File: src/rtl/rr_arbiter4_if.sv
// Request/grant bundle between four requesters and the round-robin arbiter.
interface rr_arbiter4_if;
  logic [3:0] req;
  logic [3:0] done;
  logic [3:0] grant;
  logic [1:0] grant_idx;
  logic       grant_valid;
  logic       timeout;

  modport master (
    output req, done,
    input  grant, grant_idx, grant_valid, timeout
  );

  modport slave (
    input  req, done,
    output grant, grant_idx, grant_valid, timeout
  );
endinterface

File: src/rtl/rr_arbiter4.sv
// Four-way round-robin arbiter with a hold limit and one forced idle cycle per release.
//   state | meaning
//   IDLE  | no owner; pick first requester at or after ptr_q
//   BUSY  | owner grant_idx_q holds the resource until done, req drop or MAX_HOLD
module rr_arbiter4 #(
  parameter int unsigned MAX_HOLD = 16,
  parameter int unsigned HOLD_W   = 5
) (
  input  logic          clk_i,
  input  logic          rst_i,
  rr_arbiter4_if.slave  arb_if
);

  typedef enum logic {IDLE, BUSY} state_t;

  state_t            state_q;
  logic [3:0]        grant_q;
  logic [1:0]        grant_idx_q;
  logic              grant_valid_q;
  logic              timeout_q;
  logic [1:0]        ptr_q;
  logic [HOLD_W-1:0] hold_q;

  logic [1:0] win_idx_d;
  logic       win_vld_d;
  logic [1:0] cand;
  logic       own_req;
  logic       own_done;
  logic       at_limit;

  // Scan offsets high to low so the lowest offset from ptr_q wins.
  always_comb begin
    win_idx_d = ptr_q;
    win_vld_d = 1'b0;
    cand      = ptr_q;
    for (int i = 3; i >= 0; i--) begin
      cand = ptr_q + 2'(i);
      if (arb_if.req[cand]) begin
        win_idx_d = cand;
        win_vld_d = 1'b1;
      end
    end
  end

  assign own_req  = arb_if.req[grant_idx_q];
  assign own_done = arb_if.done[grant_idx_q];
  assign at_limit = (hold_q == HOLD_W'(MAX_HOLD));

  always_ff @(posedge clk_i) begin
    if (rst_i) begin
      state_q       <= IDLE;
      grant_q       <= 4'b0000;
      grant_idx_q   <= 2'b00;
      grant_valid_q <= 1'b0;
      timeout_q     <= 1'b0;
      ptr_q         <= 2'b00;
      hold_q        <= '0;
    end else begin
      timeout_q <= 1'b0;
      case (state_q)
        IDLE: begin
          if (win_vld_d) begin
            grant_q       <= 4'b0001 << win_idx_d;
            grant_idx_q   <= win_idx_d;
            grant_valid_q <= 1'b1;
            hold_q        <= HOLD_W'(1);
            state_q       <= BUSY;
          end
        end
        BUSY: begin
          if (own_done || !own_req || at_limit) begin
            grant_q       <= 4'b0000;
            grant_valid_q <= 1'b0;
            ptr_q         <= grant_idx_q + 2'd1;
            hold_q        <= '0;
            // A forced release only counts when the owner gave no release of its own.
            timeout_q     <= at_limit && !own_done && own_req;
            state_q       <= IDLE;
          end else begin
            hold_q <= at_limit ? hold_q : hold_q + HOLD_W'(1);
          end
        end
        default: state_q <= IDLE;
      endcase
    end
  end

  assign arb_if.grant       = grant_q;
  assign arb_if.grant_idx   = grant_idx_q;
  assign arb_if.grant_valid = grant_valid_q;
  assign arb_if.timeout     = timeout_q;

endmodule

File: src/flat_wrapper.sv
// flat-port wrapper written by rule: the top's interface ports become plain ports
module rr_arbiter4_flat 
#(
  parameter int unsigned MAX_HOLD = 16,
  parameter int unsigned HOLD_W   = 5
)
  (clk_i, rst_i, arb_if_req, arb_if_done, arb_if_grant, arb_if_grant_idx, arb_if_grant_valid, arb_if_timeout);
  rr_arbiter4_if arb_if_i ();
  input  logic clk_i;
  input  logic rst_i;
  input wire logic [$bits(arb_if_i.req)-1:0] arb_if_req;
  input wire logic [$bits(arb_if_i.done)-1:0] arb_if_done;
  output wire logic [$bits(arb_if_i.grant)-1:0] arb_if_grant;
  output wire logic [$bits(arb_if_i.grant_idx)-1:0] arb_if_grant_idx;
  output wire logic [$bits(arb_if_i.grant_valid)-1:0] arb_if_grant_valid;
  output wire logic [$bits(arb_if_i.timeout)-1:0] arb_if_timeout;
  assign arb_if_i.req = arb_if_req;
  assign arb_if_i.done = arb_if_done;
  assign arb_if_grant = arb_if_i.grant;
  assign arb_if_grant_idx = arb_if_i.grant_idx;
  assign arb_if_grant_valid = arb_if_i.grant_valid;
  assign arb_if_timeout = arb_if_i.timeout;
  rr_arbiter4 #(.MAX_HOLD(MAX_HOLD), .HOLD_W(HOLD_W)) u_core (.clk_i(clk_i), .rst_i(rst_i), .arb_if(arb_if_i));
endmodule
File: config.mk
export PLATFORM = ihp-sg13g2
export DESIGN_NAME = rr_arbiter4_flat
export DESIGN_NICKNAME = d
export VERILOG_FILES = /design/src/rtl/rr_arbiter4_if.sv /design/src/rtl/rr_arbiter4.sv /design/src/flat_wrapper.sv
export SDC_FILE = /design/constraint.sdc
export NUM_CORES = 1
export LEC_CHECK = 0
export ABC_CLOCK_PERIOD_IN_PS = 1800
export BUFFER_PORTS_ARGS = -buffer_cell sg13g2_buf_2
export CORE_AREA = 24 24 87 90
export DETAILED_ROUTE_END_ITERATION = 8
export DIE_AREA = 0 0 111 114
export PLACE_DENSITY = 0.63
export SETUP_SLACK_MARGIN = 0.02
export SLEW_MARGIN = 10
export SYNTH_ARGS = -nofsm -noshare
export SYNTH_HDL_FRONTEND = slang
export SYNTH_SLANG_ARGS = --single-unit
File: constraint.sdc
create_clock -name clk_i -period 1.8 [get_ports clk_i]
set_input_delay 0.09 -clock clk_i [delete_from_list [all_inputs] [get_ports clk_i]]
set_output_delay 0.09 -clock clk_i [all_outputs]
set_load 0.005 [all_outputs]
File: ihp-sg13g2_excerpts/config.mk
# Some lines of ihp-sg13g2/config.mk
# A value set with ?= is a default, which the design's own settings replace.
export DONT_USE_CELLS += \
sg13g2_lgcp_1 \
sg13g2_sighold \
sg13g2_slgcp_1 \
sg13g2_dfrbp_2
export IO_PLACER_V ?= Metal2
export IO_PLACER_H ?= Metal3
export MIN_ROUTING_LAYER    ?= Metal2
export MAX_ROUTING_LAYER    ?= Metal5
File: ihp-sg13g2_excerpts/tech.lef
# Some lines of ihp-sg13g2/lef/sg13g2_tech.lef
LAYER Metal1
  TYPE ROUTING ;
  DIRECTION HORIZONTAL ;
  PITCH 0.42 ;
  WIDTH 0.16 ;
END Metal1
LAYER Metal2
  TYPE ROUTING ;
  DIRECTION VERTICAL ;
  PITCH 0.48 ;
  WIDTH 0.20 ;
END Metal2
LAYER Metal3
  TYPE ROUTING ;
  DIRECTION HORIZONTAL ;
  PITCH 0.42 ;
  WIDTH 0.20 ;
END Metal3
LAYER Metal4
  TYPE ROUTING ;
  DIRECTION VERTICAL ;
  PITCH 0.48 ;
  WIDTH 0.20 ;
END Metal4
LAYER Metal5
  TYPE ROUTING ;
  DIRECTION HORIZONTAL ;
  PITCH 0.42 ;
  WIDTH 0.20 ;
END Metal5
# Some lines of ihp-sg13g2/lef/sg13g2_stdcell.lef
SITE CoreSite
  CLASS CORE ;
  SIZE 0.48 BY 3.78 ;
END CoreSite
File: ihp-sg13g2_excerpts/setRC.tcl
# Some lines of ihp-sg13g2/setRC.tcl
# kohm/um and pF/um, for estimates until the routed wires are extracted.
set_layer_rc -layer Metal2 -resistance 2.53519E-03 -capacitance 1.69121E-04
set_layer_rc -layer Metal3 -resistance 1.54329E-03 -capacitance 1.82832E-04
set_layer_rc -layer Metal4 -resistance 6.31424E-04 -capacitance 1.66454E-04
set_layer_rc -layer Metal5 -resistance 6.84051E-04 -capacitance 8.57431E-05
set_wire_rc -signal -resistance 2.07259E-03 -capacitance 1.73072E-04
set_wire_rc -clock -resistance 2.48603E-03 -capacitance 1.44812E-04
File: ihp-sg13g2_excerpts/cells.lib
/* An excerpt, not the whole library; the values are those that the flow read. It holds, for a
   selection of cell families, the type with the most instances after synthesis (run 1). It also
   covers part of the worst setup path after synthesis (run 1). Delay tables are given for some arcs
   of that path, cut to the rows and columns near its slews and loads. Where several tables fit an
   arc's edges, the slowest sets its delay; tables that set no delay on this path are left out. The
   other tables are samples, cut to their first index points. Everything else is left out. */
/* ihp-sg13g2/lib/sg13g2_stdcell_typ_1p20V_25C.lib */
library (sg13g2_stdcell_typ_1p20V_25C) {
  delay_model : table_lookup;
  capacitive_load_unit (1,pf);
  leakage_power_unit : "1pW";
  time_unit : "1ns";
  voltage_unit : "1V";
  input_threshold_pct_fall : 50;
  input_threshold_pct_rise : 50;
  nom_temperature : 25;
  nom_voltage : 1.2;
  output_threshold_pct_fall : 50;
  output_threshold_pct_rise : 50;
  slew_lower_threshold_pct_fall : 20;
  slew_lower_threshold_pct_rise : 20;
  slew_upper_threshold_pct_fall : 80;
  slew_upper_threshold_pct_rise : 80;
  operating_conditions (sg13g2_stdcell_typ_1p20V_25C) {
    process : 1;
    temperature : 25;
    voltage : 1.2;
  }
  lu_table_template (TIMING_DELAY_7x7ds1) {
    variable_1 : input_net_transition;
    variable_2 : total_output_net_capacitance;
  }
  power_lut_template (passive_POWER_7x1ds1) {
    variable_1 : input_transition_time;
  }
  cell (sg13g2_a21o_2) {
    area : 14.5152;
    pin (X) {
      direction : "output";
      function : "((A1*A2)+B1)";
      max_capacitance : 0.6;
      timing () {
        related_pin : "A1";
        timing_sense : positive_unate;
        timing_type : combinational;
        when : "!B1";
        cell_fall (TIMING_DELAY_7x7ds1) {
          index_1 ("0.0186, 0.0966, 0.174");
          index_2 ("0.001, 0.0468");
          values ( \
            "0.116168, 0.192407", \
            "0.146876, 0.22352", \
            "0.169711, 0.247857" \
          );
        }
      }
    }
    pin (A1) {
      direction : "input";
      capacitance : 0.00289873;
    }
    pin (A2) {
      direction : "input";
      capacitance : 0.00289238;
    }
    pin (B1) {
      direction : "input";
      capacitance : 0.00274853;
    }
  }
  cell (sg13g2_dfrbpq_1) {
    area : 48.9888;
    cell_leakage_power : 510.516;
    pin (Q) {
      direction : "output";
      function : "IQ";
      max_capacitance : 0.3;
      timing () {
        related_pin : "CLK";
        timing_sense : non_unate;
        timing_type : rising_edge;
        cell_rise (TIMING_DELAY_7x7ds1) {
          index_1 ("0.0186, 0.0966");
          index_2 ("0.001, 0.0234");
          values ( \
            "0.156312, 0.221556", \
            "0.193883, 0.259702" \
          );
        }
      }
    }
    pin (CLK) {
      direction : "input";
      capacitance : 0.00276968;
      internal_power () {
        rise_power (passive_POWER_7x1ds1) {
          index_1 ("0.0186, 0.0966");
          values ( \
            "0.0110468, 0.0106605" \
          );
        }
      }
    }
    pin (D) {
      direction : "input";
      capacitance : 0.00141962;
    }
    pin (RESET_B) {
      direction : "input";
      capacitance : 0.00508666;
    }
    ff (IQ,IQN) {
      clear : "RESET_B'";
      clocked_on : "CLK";
      next_state : "D";
    }
  }
  cell (sg13g2_mux2_1) {
    area : 18.144;
    pin (X) {
      direction : "output";
      function : "(!S*A0)+(S*A1)";
      max_capacitance : 0.3;
      timing () {
        related_pin : "S";
        timing_sense : negative_unate;
        timing_type : combinational;
        when : "(A0 * !A1)";
        cell_rise (TIMING_DELAY_7x7ds1) {
          index_1 ("0.0186, 0.0966, 0.174");
          index_2 ("0.001, 0.0234");
          values ( \
            "0.115562, 0.184804", \
            "0.148863, 0.218209", \
            "0.169573, 0.238893" \
          );
        }
      }
    }
    pin (A0) {
      direction : "input";
      capacitance : 0.00278055;
    }
    pin (A1) {
      direction : "input";
      capacitance : 0.00288461;
    }
    pin (S) {
      direction : "input";
      capacitance : 0.00505031;
    }
  }
  cell (sg13g2_nand2b_1) {
    area : 9.072;
    cell_leakage_power : 128.618;
    pin (Y) {
      direction : "output";
      function : "!(!A_N*B)";
      max_capacitance : 0.3;
    }
    pin (A_N) {
      direction : "input";
      capacitance : 0.00224218;
    }
    pin (B) {
      direction : "input";
      capacitance : 0.00302537;
    }
  }
  cell (sg13g2_nor2_1) {
    area : 7.2576;
    cell_leakage_power : 82.9235;
    pin (Y) {
      direction : "output";
      function : "!(A+B)";
      max_capacitance : 0.3;
    }
    pin (A) {
      direction : "input";
      capacitance : 0.00304068;
    }
    pin (B) {
      direction : "input";
      capacitance : 0.00291906;
    }
  }
  cell (sg13g2_nor2_2) {
    area : 10.8864;
    pin (Y) {
      direction : "output";
      function : "!(A+B)";
      max_capacitance : 0.3;
      timing () {
        related_pin : "B";
        timing_sense : negative_unate;
        timing_type : combinational;
        cell_fall (TIMING_DELAY_7x7ds1) {
          index_1 ("0.0186, 0.0966, 0.174");
          index_2 ("0.001, 0.0234");
          values ( \
            "0.0197571, 0.0476104", \
            "0.0386333, 0.0870498", \
            "0.0485818, 0.112864" \
          );
        }
      }
    }
    pin (A) {
      direction : "input";
      capacitance : 0.00580332;
    }
    pin (B) {
      direction : "input";
      capacitance : 0.00560432;
    }
  }
}
### Word-level counts from Yosys, hierarchy flattened

Cells that the tools add are included.

| storage, ports and cells | value |
|---|---|
| bits in registers | 16 |
| output and inout port bits | 8 |
| logic and storage cells | 68 |
| input port bits | 10 |

| operators by class | value |
|---|---|
| magnitude comparators | 5 |
| equality and inequality tests | 4 |
| mux-type cells | 33 |
| add/sub/neg operators | 5 |
| shifts and indexed selects | 1 |
| reduce and logical (&&, ||, !) cells | 11 |
| bitwise operators | 2 |

Operator list:

| kind | count |
|---|---|
| 2-bit by 3-bit < comparator with 1-bit output, second input constant | 5 |
| 5-bit 2-to-1 mux | 3 |
| 1-bit 2-to-1 mux | 14 |
| 1-bit binary-select mux with 2-bit select | 6 |
| 5-bit case mux with 2 select lines | 1 |
| 2-bit 2-to-1 mux | 4 |
| 4-bit 2-to-1 mux | 2 |
| 4-bit case mux with 2 select lines | 1 |
| 2-bit AND reduction | 4 |
| 5-bit by 1-bit adder with 5-bit output, second input constant | 1 |
| 5-bit == test, second input constant | 1 |
| 2-bit by 1-bit adder with 2-bit output, second input constant | 2 |
| 2-bit adder, second input constant | 2 |
| 1-bit case mux with 2 select lines | 2 |
| 1-bit by 2-bit << shifter with 4-bit output, first input constant | 1 |
| 3-bit inequality test, second input constant | 1 |
| 3-bit OR reduction | 1 |
| 1-bit logical AND | 2 |
| 1-bit logical NOT | 2 |
| 1-bit logical OR | 2 |
| 2-bit by 1-bit inequality test with 1-bit output, second input constant | 1 |
| 2-bit inequality test, second input constant | 1 |
| 1-bit inverter | 2 |

### Longest topological paths before layout

Gate-level depths: netlist (run 1).

| logic depth | value |
|---|---|
| depth after elaboration | 10 |
| gate-level depth with buffers | 5 |
| gate-level depth less buffers | 5 |

### Least setup slack after synthesis (run 1)

Ideal clock, no wire load.

| path | value |
|---|---|
| path type | register to register |
| from | register u_core.grant_idx_q[1] (netlist: u_core.arb_if.grant_idx[1]) |
| to | register u_core.ptr_q[0] |
| required time | 1.677 ns |
| arrival | 0.818 ns |
| stages on the path, launching flop included | 5 |
| setup time | 0.123 ns |
| slack | 0.859 ns |
| cell sequence | dfrbpq_1 -> mux4_1 -> a21o_2 -> mux2_1 -> nor2_2 |

| between the ends | value |
|---|---|
| word-level cells in the longest chain between the ends | 6 |

Ends and longest elaborated chain:

| what | line | RTL |
|---|---|---|
| start, declared | rr_arbiter4.sv:18 | `logic [1:0] grant_idx_q;` |
| start signal, assigned | rr_arbiter4.sv:64 | `grant_idx_q <= win_idx_d;` |
| 1-bit binary-select mux with 2-bit select | rr_arbiter4.sv:45 | `assign own_req = arb_if.req[grant_idx_q];` |
| 1-bit 2-to-1 mux (implied by the code) | rr_arbiter4.sv:45 |  |
| 1-bit logical NOT | rr_arbiter4.sv:71 | `if (own_done \|\| !own_req \|\| at_limit) begin` |
| 1-bit logical OR * (2 in series) | rr_arbiter4.sv:71 |  |
| 2-bit AND reduction (no line) * | - |  |
| end signal, assigned | rr_arbiter4.sv:74 | `ptr_q <= grant_idx_q + 2'd1;` |
| end, declared | rr_arbiter4.sv:21 | `logic [1:0] ptr_q;` |

Mark *: on every way between the ends. The rest lies on a longest branch, timed or not. The select of a mux whose other input is x is not followed.
A chain may end at the register's enable or synchronous reset.

### Worst setup path after layout (run 1)

Ends and elaborated chain as after synthesis.

### Use of the excerpt's cells after synthesis (run 1)

Instances and area:

| cell | count | area (um^2) |
|---|---|---|
| dfrbpq_1 | 16 | 783.8 |
| nor2_1 | 13 | 94.3 |
| nand2b_1 | 9 | 81.6 |
| mux2_1 | 2 | 36.3 |
| a21o_2 | 1 | 14.5 |
| nor2_2 | 1 | 10.9 |
| other types (23) | 62 | 644.1 |
| total | 104 | 1665.6 |

### Cell delays on the worst setup path before layout (run 1)

Ideal clock, no wire load.

| start of the path | value |
|---|---|
| path type | register to register |
| launch clock arrival | 0.0000 ns |

Arc by arc:

| cell | timing arc | edges | input slew (ns) | fanout | load capacitance (pF) | arc delay (ns) |
|---|---|---|---|---|---|---|
| dfrbpq_1 | CLK->Q | rise->rise | 0.0000 | 4 | 0.0229 | 0.2111 |
| mux4_1 | S0->X | rise->fall | 0.1014 | 5 | 0.0137 | 0.2818 |
| a21o_2 | A1->X | fall->fall | 0.0713 | 4 | 0.0132 | 0.1573 |
| mux2_1 | S->X | fall->rise | 0.0460 | 1 | 0.0058 | 0.1419 |
| nor2_2 | B->Y | rise->fall | 0.0421 | 1 | 0.0014 | 0.0261 |

| at the end point | value |
|---|---|
| arrival | 0.8183 ns |
| required time | 1.6770 ns |
| slack | 0.8587 ns |

==> results of run 1 <==
## per-stage QoR
stage          util, %  std cells  power, mW  setup slack (ps)  hold WS [ps]
2_1_floorplan        -        119     0.5961             858.7         245.1
3_5_place_dp     50.72        136     0.6324             741.5         234.3
5_1_grt          51.91        141     0.7946             669.2         9.357
3_3_place_gp     50.72        136     0.6303             760.8         234.3
4_1_cts          51.91        141     0.7639             716.2         24.91
6_report         51.91        141     0.7555             731.5         33.38
## critical path: stages, from the launching register on
cell      delay [ps]
dfrbpq_1         250
mux4_1           310
a21o_2           180
mux2_1           140
nor2_2            50
## flip-flops by register name, indices dropped and copies added (netlist names)
name / flops
u_core.arb_if.grant: 4
u_core.arb_if.grant_valid: 1
u_core.state_q: 1
u_core.ptr_q: 2
u_core.arb_if.timeout: 1
u_core.arb_if.grant_idx: 2
u_core.hold_q: 5
## synthesized netlist by cell type, types with 2 or more instances
library cell and instances:
nor3_1 4, a21oi_1 7, nor2_1 13, inv_1 6
a21o_1 4, o21ai_1 7, dfrbpq_1 16, nand3_1 4
mux2_1 2, xor2_1 2, nand2b_1 9, nand2_1 3
nor4_2 2, nor2b_1 8, nand3b_1 3
## path summary, 6_finish.rpt
kind / end / slack [ps] / start
worst max-delay path: u_core.ptr_q[0] / 730 / u_core.arb_if.grant_idx[1]
worst min-delay path: u_core.arb_if.grant_idx[0] / 30 / rst_i
worst max register to register: u_core.ptr_q[0] / 730 / u_core.arb_if.grant_idx[1]
worst min register to register: u_core.arb_if.grant[2] / 300 / u_core.arb_if.grant[2]
## layout make-up
class,instances,area [µm²],area share [%]
tie cells,16,116.1,5.882
flip-flops and latches,16,783.8,39.71
multi-input cells,79,827.4,41.91
repair buffers,18,161.5,8.180
clock buffers,5,45.36,2.298
inverters,7,39.92,2.022
## metal layers
metal / global-route usage (%) / routed length, µm / part of all wire (%)
Metal5: 0 / 0 / 0
Metal4: 0 / 65 / 2.2
Metal3: 5.342 / 1173 / 39
Metal2: 10.18 / 1748 / 59
## report_power, final
part           switching (mW)  internal [mW]  total (mW)
Sequential             0.0168          0.509       0.526
Clock                  0.0762         0.0549       0.131
Combinational          0.0475         0.0509      0.0984
Total                   0.140          0.615       0.756
## cells by family after synthesis
logic type	after synthesis
AND/OR/NAND/NOR	54
AO/OA/AOI/OAI	20
flip-flops	16
buffers and inverters	8
multiplexers	3
XOR/XNOR	2
other	1
==> impl_metrics.env, run 1 <==
export IMPL_status="complete, no violations"
export IMPL_synth_comb_area_leader="simple AND/OR/NAND/NOR gates"
export IMPL_grt_pass1_wl_mm=4.968
export IMPL_nNetsFinal=153
export IMPL_dp_hpwl_mm=2.352
export IMPL_setup_tns_ps=0
export IMPL_die_h_um=114
export IMPL_viasPerCell=5.496
export IMPL_synth_simple_area_share_pct=31.05
export IMPL_hp_class="in -> reg"
export IMPL_setup_violations=0
export IMPL_first_iter_violations=80
export IMPL_cts_tree="done"
export IMPL_wl_per_cell_um=21.19
export IMPL_required_ps=1860
export IMPL_min_period_ps=1069
export IMPL_tap_cell_count=0
export IMPL_synth_seq_cells=16
export IMPL_synthXorXnorAreaFrac_pct=1.743
export IMPL_cts_buffers=5
export IMPL_critPathArrivalTime_ps=1130
export IMPL_vias=775
export IMPL_postCtsHoldBufs=0
export IMPL_num_rows=16
export IMPL_reg2reg_depth=4
export IMPL_post_synth_top_area_cell="dfrbpq_1"
export IMPL_ys_seq_area_share_pct=47.06
export IMPL_end_kind="flip-flop"
export IMPL_ir_drop_mv=1.631
export IMPL_place_congestion=0.4968
export IMPL_ys_types=29
export IMPL_die_x_um=111
export IMPL_crit_type="reg -> reg"
export IMPL_drive_above_1_share_pct=20.57
export IMPL_drv_fanout=0
export IMPL_final_max_slew_viol_count=0
export IMPL_muxShareOfSynthArea_pct=4.466
export IMPL_rsz0062_at_grt="no"
export IMPL_route_detailed_drc=0
export IMPL_netlist_area_leader_share_pct=47.06
export IMPL_htree_levels=2
export IMPL_tightest_slew_ps=299.6
export IMPL_grt_max_degree=9
export IMPL_grt_pass1_vias=796
export IMPL_io_buffers=17
export IMPL_fillers=243
export IMPL_routed_wl_mm=2.988
export IMPL_ioPinCount=18
export IMPL_overflow=0
export IMPL_cp_max_fo=5
export IMPL_ys_flop_type="dfrbpq_1"
export IMPL_max_slew_margin_pct=88.05
export IMPL_grtUsageTotal_pct=3.714
export IMPL_syn_avg_cell_area_um2=16.02
export IMPL_antenna_found_initial=0
export IMPL_synth_area_leaders="dfrbpq_1 (47%), nor2_1 (5.7%), nand2b_1 (4.9%), nor2b_1 (4.4%), a21oi_1 (3.8%)"
export IMPL_syn2layout_area_growth_pct=18.52
export IMPL_ant_nets=0
export IMPL_clk_latency_ps=190
export IMPL_place_area_um2=1929
export IMPL_finalClockSkew_ps=9.141
export IMPL_cts_resized=0
export IMPL_start_util_pct=43.80
export IMPL_dr_pass1_iters=4
export IMPL_synthCells=104
export IMPL_fp_dieArea_um2=12650
export IMPL_clockBufferDepth=2
export IMPL_layout_commonest_cell="buf_2"
export IMPL_max_freq_ghz=0.9359
export IMPL_finalCritPeriodShare_pct=59.36
export IMPL_cp_start_kind="flip-flop"
export IMPL_whs_path_depth=2
export IMPL_cap_violations=0
export IMPL_cts_sinks=16
export IMPL_syn_area_um2=1666
export IMPL_path_clk_slew_ps=50
export IMPL_synth_compound_area_share_pct=12.42
export IMPL_cts_root_buf="buf_2"
export IMPL_diodes=0
export IMPL_postLayoutCellArea_um2=1974
export IMPL_yosysWarnings=1
export IMPL_cts_setup_buffers=0
export IMPL_cellPowerDensity_nw_per_um2=382.7
export IMPL_core_area_um2=3803
export IMPL_hold_violations=0
export IMPL_layout_common_cells="buf_2 (22), dfrbpq_1 (16), tiehi (16)"
export IMPL_p_leak_nw=117.7
No activity file was read; power rests on OpenSTA's default activity.
==> inputs of run 2 (changes only) <==
--- a/config.mk
+++ b/config.mk
@@ -5,12 +5,13 @@
 export SDC_FILE = /design/constraint.sdc
 export NUM_CORES = 1
 export LEC_CHECK = 0
-export ABC_CLOCK_PERIOD_IN_PS = 1800
+export ABC_AREA = 1
+export ABC_CLOCK_PERIOD_IN_PS = 1000
 export BUFFER_PORTS_ARGS = -buffer_cell sg13g2_buf_2
 export CORE_AREA = 24 24 87 90
 export DETAILED_ROUTE_END_ITERATION = 8
 export DIE_AREA = 0 0 111 114
-export PLACE_DENSITY = 0.63
+export PLACE_DENSITY = 0.71
 export SETUP_SLACK_MARGIN = 0.02
 export SLEW_MARGIN = 10
 export SYNTH_ARGS = -nofsm -noshare
==> constraint.sdc (replaced) <==
create_clock -name clk_i -period 1 [get_ports clk_i]
set_input_delay 0.05 -clock clk_i [delete_from_list [all_inputs] [get_ports clk_i]]
set_output_delay 0.05 -clock clk_i [all_outputs]
set_load 0.005 [all_outputs]
==> run 2 against run 1 <==
Net effect:
- the run now ends with setup timing unresolved
- hold slack improved by 13 ps
- sequential power up 110%
- cell count up 57%
- critical path depth up 6
- largest power group unchanged
==> impl_metrics.env, run 2 <==
export IMPL_vias=1096
export IMPL_seq_power_share_pct=46.1
export IMPL_max_slew_margin_pct=93.17
export IMPL_metal4WireLength_um=99
export IMPL_setup_tns_ps=-2881
export IMPL_wl_per_cell_um=17.54
export IMPL_max_stage_delay_ps=280
export IMPL_nNetsFinal=231
export IMPL_dp_hpwl_mm=3.124
export IMPL_place_congestion=0.5198
export IMPL_die_h_um=114
export IMPL_synthTopCellsByCount="nand2_1 (34), dfrbpq_1 (16), inv_1 (16)"
export IMPL_yosysWarnings=1
export IMPL_wl_metal3_mm=1.745
export IMPL_tap_cell_count=0
export IMPL_postCtsHoldBufs=0
export IMPL_tightest_slew_ps=171.2
export IMPL_largest_reg_flops=5
export IMPL_io_buffers=17
export IMPL_cts_tree="done"
export IMPL_num_rows=16
export IMPL_synth_compound_area_share_pct=10.50
export IMPL_rsz0062_at_grt="yes"
export IMPL_hp_class="in -> reg"
export IMPL_whs_path_depth=2
export IMPL_cellPowerDensity_nw_per_um2=923.3
export IMPL_max_freq_ghz=0.7835
export IMPL_hold_end="u_core.hold_q[1]"
export IMPL_crit_family="simple AND/OR/NAND/NOR gates"
export IMPL_dp_slack_ps=-226.8
export IMPL_dr_pass1_iters=4
export IMPL_post_synth_top_area_cell="dfrbpq_1"
export IMPL_muxShareOfSynthArea_pct=0
export IMPL_status="complete, but fails checks"
export IMPL_cap_violations=0
export IMPL_ant_nets=0
export IMPL_synth_area_leaders="dfrbpq_1 (41%), nand2_1 (13%), inv_1 (4.5%), nor2_2 (4.5%), a21oi_1 (4.2%)"
export IMPL_cts_root_buf="buf_2"
export IMPL_core_area_um2=3803
export IMPL_ys_seq_area_share_pct=40.53
export IMPL_syn2layout_area_growth_pct=33.21
export IMPL_switchingPower_mw=0.7734
export IMPL_final_max_slew_viol_count=0
export IMPL_grt_max_degree=9
export IMPL_synthCells=145
export IMPL_cp_cell_sequence="xor2_1, nand2_1, nand2_2, nor2b_2, nand3_1, nand2_2, nor2_2, nor2b_2, nor2b_1, nor2b_1"
export IMPL_rrSetupSlack_ps=-280
export IMPL_layout_commonest_cell="buf_1"
export IMPL_syn_area_um2=1934
export IMPL_ir_drop_mv=11.59
export IMPL_fin_ws_ps=-276.3
export IMPL_overflow=0
export IMPL_swShare_pct=32.51
export IMPL_antenna_found_initial=0
export IMPL_routed_wl_mm=3.894
export IMPL_cp_max_fo=8
export IMPL_drive_above_1_share_pct=29.28
export IMPL_netlist_area_leader_share_pct=40.53
export IMPL_critPathArrivalTime_ps=1350
export IMPL_finalCritPeriodShare_pct=127.6
export IMPL_ioPinCount=18
export IMPL_cp_slowest_cell="dfrbpq_2"
export IMPL_finalClockSkew_ps=11.40
export IMPL_clockBufferDepth=2
export IMPL_layout_common_cells="buf_1 (39), nand2_1 (24), buf_2 (24)"
export IMPL_required_ps=1070
export IMPL_wl_metal2_mm=2.038
export IMPL_grtUsageTotal_pct=4.560
export IMPL_reg2reg_depth=10
export IMPL_timing_hold_ws_ps=46.82
export IMPL_path_clk_slew_ps=60
export IMPL_rr_startpoint="u_core.ptr_q[0]"
export IMPL_hp_start="rst_i"
export IMPL_start_util_pct=50.86
export IMPL_p_leak_nw=88.91
export IMPL_pwr_share_comb_pct=41.7
export IMPL_yosysMostFrequentCell="nand2_1"
export IMPL_htree_levels=2
export IMPL_cp_start_kind="flip-flop"
export IMPL_synth_simple_area_share_pct=37.43
export IMPL_power_frac_clock_pct=12.2
export IMPL_post_route_util_pct=67.75
export IMPL_clk_latency_ps=190
export IMPL_hold_violations=0
export IMPL_synthXorXnorAreaFrac_pct=2.251
export IMPL_crit_type="reg -> reg"
export IMPL_viasPerCell=4.937
export IMPL_cts_buffers=5
export IMPL_intPower_mw=1.605
export IMPL_setup_violations=15
export IMPL_end_kind="flip-flop"
export IMPL_ys_types=26
export IMPL_ys_flop_type="dfrbpq_1"
export IMPL_cp_num_buf_inv=0
export IMPL_fillers=210
export IMPL_route_detailed_drc=0
export IMPL_cts_sinks=16
export IMPL_design_power_total_mw=2.379
export IMPL_synth_seq_cells=16
export IMPL_drv_fanout=0
export IMPL_diodes=0
export IMPL_die_x_um=111
export IMPL_violations="setup timing"
export IMPL_grt_pass1_wl_mm=6.415
export IMPL_r2r_end="u_core.arb_if.grant[1]"
export IMPL_grt_pass1_vias=1130
export IMPL_first_iter_violations=79
export IMPL_syn_avg_cell_area_um2=13.34
export IMPL_fp_dieArea_um2=12650
export IMPL_min_period_ps=1276
export IMPL_synth_comb_area_leader="simple AND/OR/NAND/NOR gates"
export IMPL_regMostFlops="u_core.hold_q"
run 2: cell types whose count changed after synthesis, moves of 3 or more:
cell / previous run / this run
nor2_1: 13 / 9
nor2_2: 1 / 8
a21o_1: 4 / 1
nand2b_1: 9 / 2
nand2_2: 1 / 7
inv_1: 6 / 16
nand2_1: 3 / 34
nand3_1: 4 / 7
run 2: worst max-delay path by stage:
stage	slack, ps	cells past startpoint	from	to
after floorplan	-80	12	u_core.ptr_q[0]	u_core.arb_if.grant[1]
after global placement	-170	9	u_core.ptr_q[0]	u_core.hold_q[3]
after detailed placement	-230	10	u_core.ptr_q[0]	u_core.arb_if.grant[1]
after CTS	-230	9	u_core.ptr_q[0]	u_core.hold_q[3]
after global routing	-350	10	u_core.ptr_q[0]	u_core.arb_if.grant[1]
final	-280	10	u_core.ptr_q[0]	u_core.arb_if.grant[1]
run 2: routing by layer:
metal | vias up | GRT usage, % | share of wire, %
Metal5 | - | 0 | 0.31
Metal4 | 2 | 0 | 2.5
Metal3 | 16 | 7.474 | 45
Metal2 | 469 | 11.26 | 52
Metal1 | 609 | - | -
run 2: cell type report:
class	instances	area (µm²)	area share, %
clock buffer	8	67.13	2.606
inverter	20	130.6	5.070
multi-input combinational	107	1043	40.49
sequential	16	785.6	30.49
tie	16	116.1	4.507
timing repair buffer	55	433.6	16.83
run 2: timing repair:
action | 4_1_cts | 5_1_grt
setup buffers | 6 | 4
endpoints found under the setup margin | 15 | 15
pin swaps | 3 | 9
gates resized for setup | 5 | 13
run 2: worst register-to-register path: cells and delay by family (launching register included):
| kind | cells | stage delay, ps |
|---|---|---|
| AND/OR/NAND/NOR | 9 | 680 |
| flip-flops | 1 | 280 |
| XOR/XNOR | 1 | 200 |
run 2: cells by family (layout without fill, tap and decap cells):
family,count (synthesis),after routing
other,1,16
xor gates and xnor gates,3,3
AOI/OAI and AO/OA,20,20
buffers and inverters,21,83
DFF,16,16
and+or+nand+nor,84,84
run 2: through the flow:
step	area, µm²	instances
2_1_floorplan	2056	160
3_3_place_gp	2382	206
3_5_place_dp	2382	206
4_1_cts	2504	219
5_1_grt	2576	222
6_report	2576	222
run 2: power by group through the flow:
| stage | Clock, mW | Sequential, mW | Combinational [mW] |
|---|---|---|---|
| after global placement | 0 | 1.11 | 0.823 |
| after floorplan | 0 | 1.10 | 0.573 |
| after detailed placement | 0 | 1.11 | 0.848 |
| final | 0.289 | 1.10 | 0.993 |
| after global routing | 0.321 | 1.11 | 1.11 |
| after CTS | 0.296 | 1.10 | 0.897 |
==> inputs of run 3 (changes only) <==
--- a/config.mk
+++ b/config.mk
@@ -13,6 +13,7 @@
 export DIE_AREA = 0 0 111 114
 export PLACE_DENSITY = 0.71
 export SETUP_SLACK_MARGIN = 0.02
+export SKIP_CTS_REPAIR_TIMING = 1
 export SLEW_MARGIN = 10
 export SYNTH_ARGS = -nofsm -noshare
 export SYNTH_HDL_FRONTEND = slang
==> run 3 against run 2 <==
Net effect:
- the run still ends with setup timing unresolved
- cell count decreased by 0.45%
- power decreased by 1.4%
- setup slack got worse by 15 ps
- non-clock buffer count decreased by 1
- sequential share of layout area increased by 0.35 points
- die area unchanged
- maximum frequency decreased by 1.2%
- first-iteration DRC count decreased by 30%
==> impl_metrics.env, run 3 (same netlist as run 2, synthesis figures left out) <==
export IMPL_swShare_pct=32.62
export IMPL_cp_slowest_cell="dfrbpq_2"
export IMPL_overflow=0
export IMPL_die_x_um=111
export IMPL_setup_violations=15
export IMPL_fillers=212
export IMPL_htree_levels=2
export IMPL_cp_cell_sequence="inv_8, nor2_2, nor2_2, nor2_2, nor2b_2, nand3_1, inv_2, buf_1, nand2_2, a221oi_1"
export IMPL_timing_hold_ws_ps=46.96
export IMPL_required_ps=1060
export IMPL_post_route_util_pct=66.98
export IMPL_final_max_slew_viol_count=0
export IMPL_layout_commonest_cell="buf_1"
export IMPL_cellPowerDensity_nw_per_um2=921.1
export IMPL_grt_pass1_wl_mm=6.228
export IMPL_hp_class="in -> reg"
export IMPL_tap_cell_count=0
export IMPL_cts_tree="done"
export IMPL_vias=1123
export IMPL_dr_pass1_iters=4
export IMPL_routed_wl_mm=4.047
export IMPL_cpMostUsedCell="nor2_2"
export IMPL_antenna_found_initial=0
export IMPL_ir_drop_mv=10.72
export IMPL_rsz0062_at_grt="yes"
export IMPL_grt_max_degree=9
export IMPL_max_freq_ghz=0.7744
export IMPL_regMostFlops="u_core.hold_q"
export IMPL_io_buffers=17
export IMPL_dp_hpwl_mm=3.124
export IMPL_status="complete, but fails checks"
export IMPL_pwr_share_comb_pct=40.9
export IMPL_first_iter_violations=55
export IMPL_drive_above_1_share_pct=26.70
export IMPL_critPathArrivalTime_ps=1350
export IMPL_route_detailed_drc=0
export IMPL_die_h_um=114
export IMPL_nNetsFinal=230
export IMPL_layout_common_cells="buf_1 (39), nand2_1 (25), buf_2 (23)"
export IMPL_power_frac_clock_pct=12.3
export IMPL_max_stage_delay_ps=280
export IMPL_switchingPower_mw=0.7655
export IMPL_fp_dieArea_um2=12650
export IMPL_start_util_pct=50.86
export IMPL_max_slew_margin_pct=93.09
export IMPL_grt_pass1_vias=1095
export IMPL_num_rows=16
export IMPL_finalCritPeriodShare_pct=129.1
export IMPL_seq_power_share_pct=46.8
export IMPL_tightest_slew_ps=173.3
export IMPL_diodes=0
export IMPL_ant_nets=0
export IMPL_cts_buffers=5
export IMPL_cts_root_buf="buf_2"
export IMPL_cts_sinks=16
export IMPL_min_period_ps=1291
export IMPL_place_congestion=0.5198
export IMPL_clk_latency_ps=190
export IMPL_intPower_mw=1.581
export IMPL_design_power_total_mw=2.347
export IMPL_wl_per_cell_um=18.31
export IMPL_path_clk_slew_ps=60
export IMPL_finalClockSkew_ps=11.38
export IMPL_p_leak_nw=89.57
export IMPL_viasPerCell=5.081
export IMPL_cap_violations=0
export IMPL_violations="setup timing"
export IMPL_hold_violations=0
export IMPL_cp_start_kind="flip-flop"
export IMPL_core_area_um2=3803
export IMPL_cp_max_fo=8
export IMPL_largest_reg_flops=5
export IMPL_ioPinCount=18
export IMPL_clockBufferDepth=2
export IMPL_crit_type="reg -> reg"
export IMPL_syn2layout_area_growth_pct=31.71
export IMPL_end_kind="flip-flop"
export IMPL_grtUsageTotal_pct=4.437
export IMPL_fin_ws_ps=-291.4
export IMPL_drv_fanout=0
[run 3: worst paths after layout]
path	startpoint	end	slack, ps	cells after the start
setup / recovery	u_core.ptr_q[0]	u_core.hold_q[2]	-290	10
hold / removal	rst_i	u_core.hold_q[1]	50	2
hold reg to reg	u_core.arb_if.grant_valid	u_core.arb_if.grant_valid	300	2
setup reg to reg	u_core.ptr_q[0]	u_core.hold_q[2]	-290	10
[run 3: per-layer routing]
metal	up-vias	wire, µm	GRT usage [%]
Metal5	-	0	0
Metal4	0	110	0
Metal3	23	1779	7.332
Metal2	492	2158	10.88
Metal1	608	-	-
[run 3: power by group through the flow]
| stage | clock network, mW | registers [mW] | logic [mW] |
|---|---|---|---|
| finish | 0.288 | 1.10 | 0.961 |
| global route | 0.321 | 1.11 | 1.08 |
| global placement | 0 | 1.11 | 0.823 |
| CTS | 0.296 | 1.10 | 0.852 |
| floorplan | 0 | 1.10 | 0.573 |
| detailed placement | 0 | 1.11 | 0.848 |
[run 3: cell type report]
type	instances	area [µm²]	area share, %
Tie cell	16	116.1	4.558
Clock buffer	8	67.13	2.635
Multi-Input combinational cell	107	1025	40.24
Inverter	20	128.8	5.057
Timing Repair Buffer	54	424.6	16.67
Sequential cell	16	785.6	30.84
[run 3: stage by stage]
| step | instance area [µm²] | setup slack [ps] | instances | TNS [ps] |
|---|---|---|---|---|
| 3_3_place_gp | 2382 | -165.9 | 206 | -1558 |
| 6_report | 2547 | -291.4 | 221 | -3266 |
| 2_1_floorplan | 2056 | -80.35 | 160 | -334.5 |
| 5_1_grt | 2547 | -410.4 | 221 | -4835 |
| 3_5_place_dp | 2382 | -226.8 | 206 | -2271 |
| 4_1_cts | 2449 | -244.6 | 214 | -2616 |
[run 3: worst max-delay path: cells and delay by family, from the launching register on]
family	cells	cell delay, ps
buf+inv	3	230
flops	1	280
compound gates	1	110
simple gates	6	530
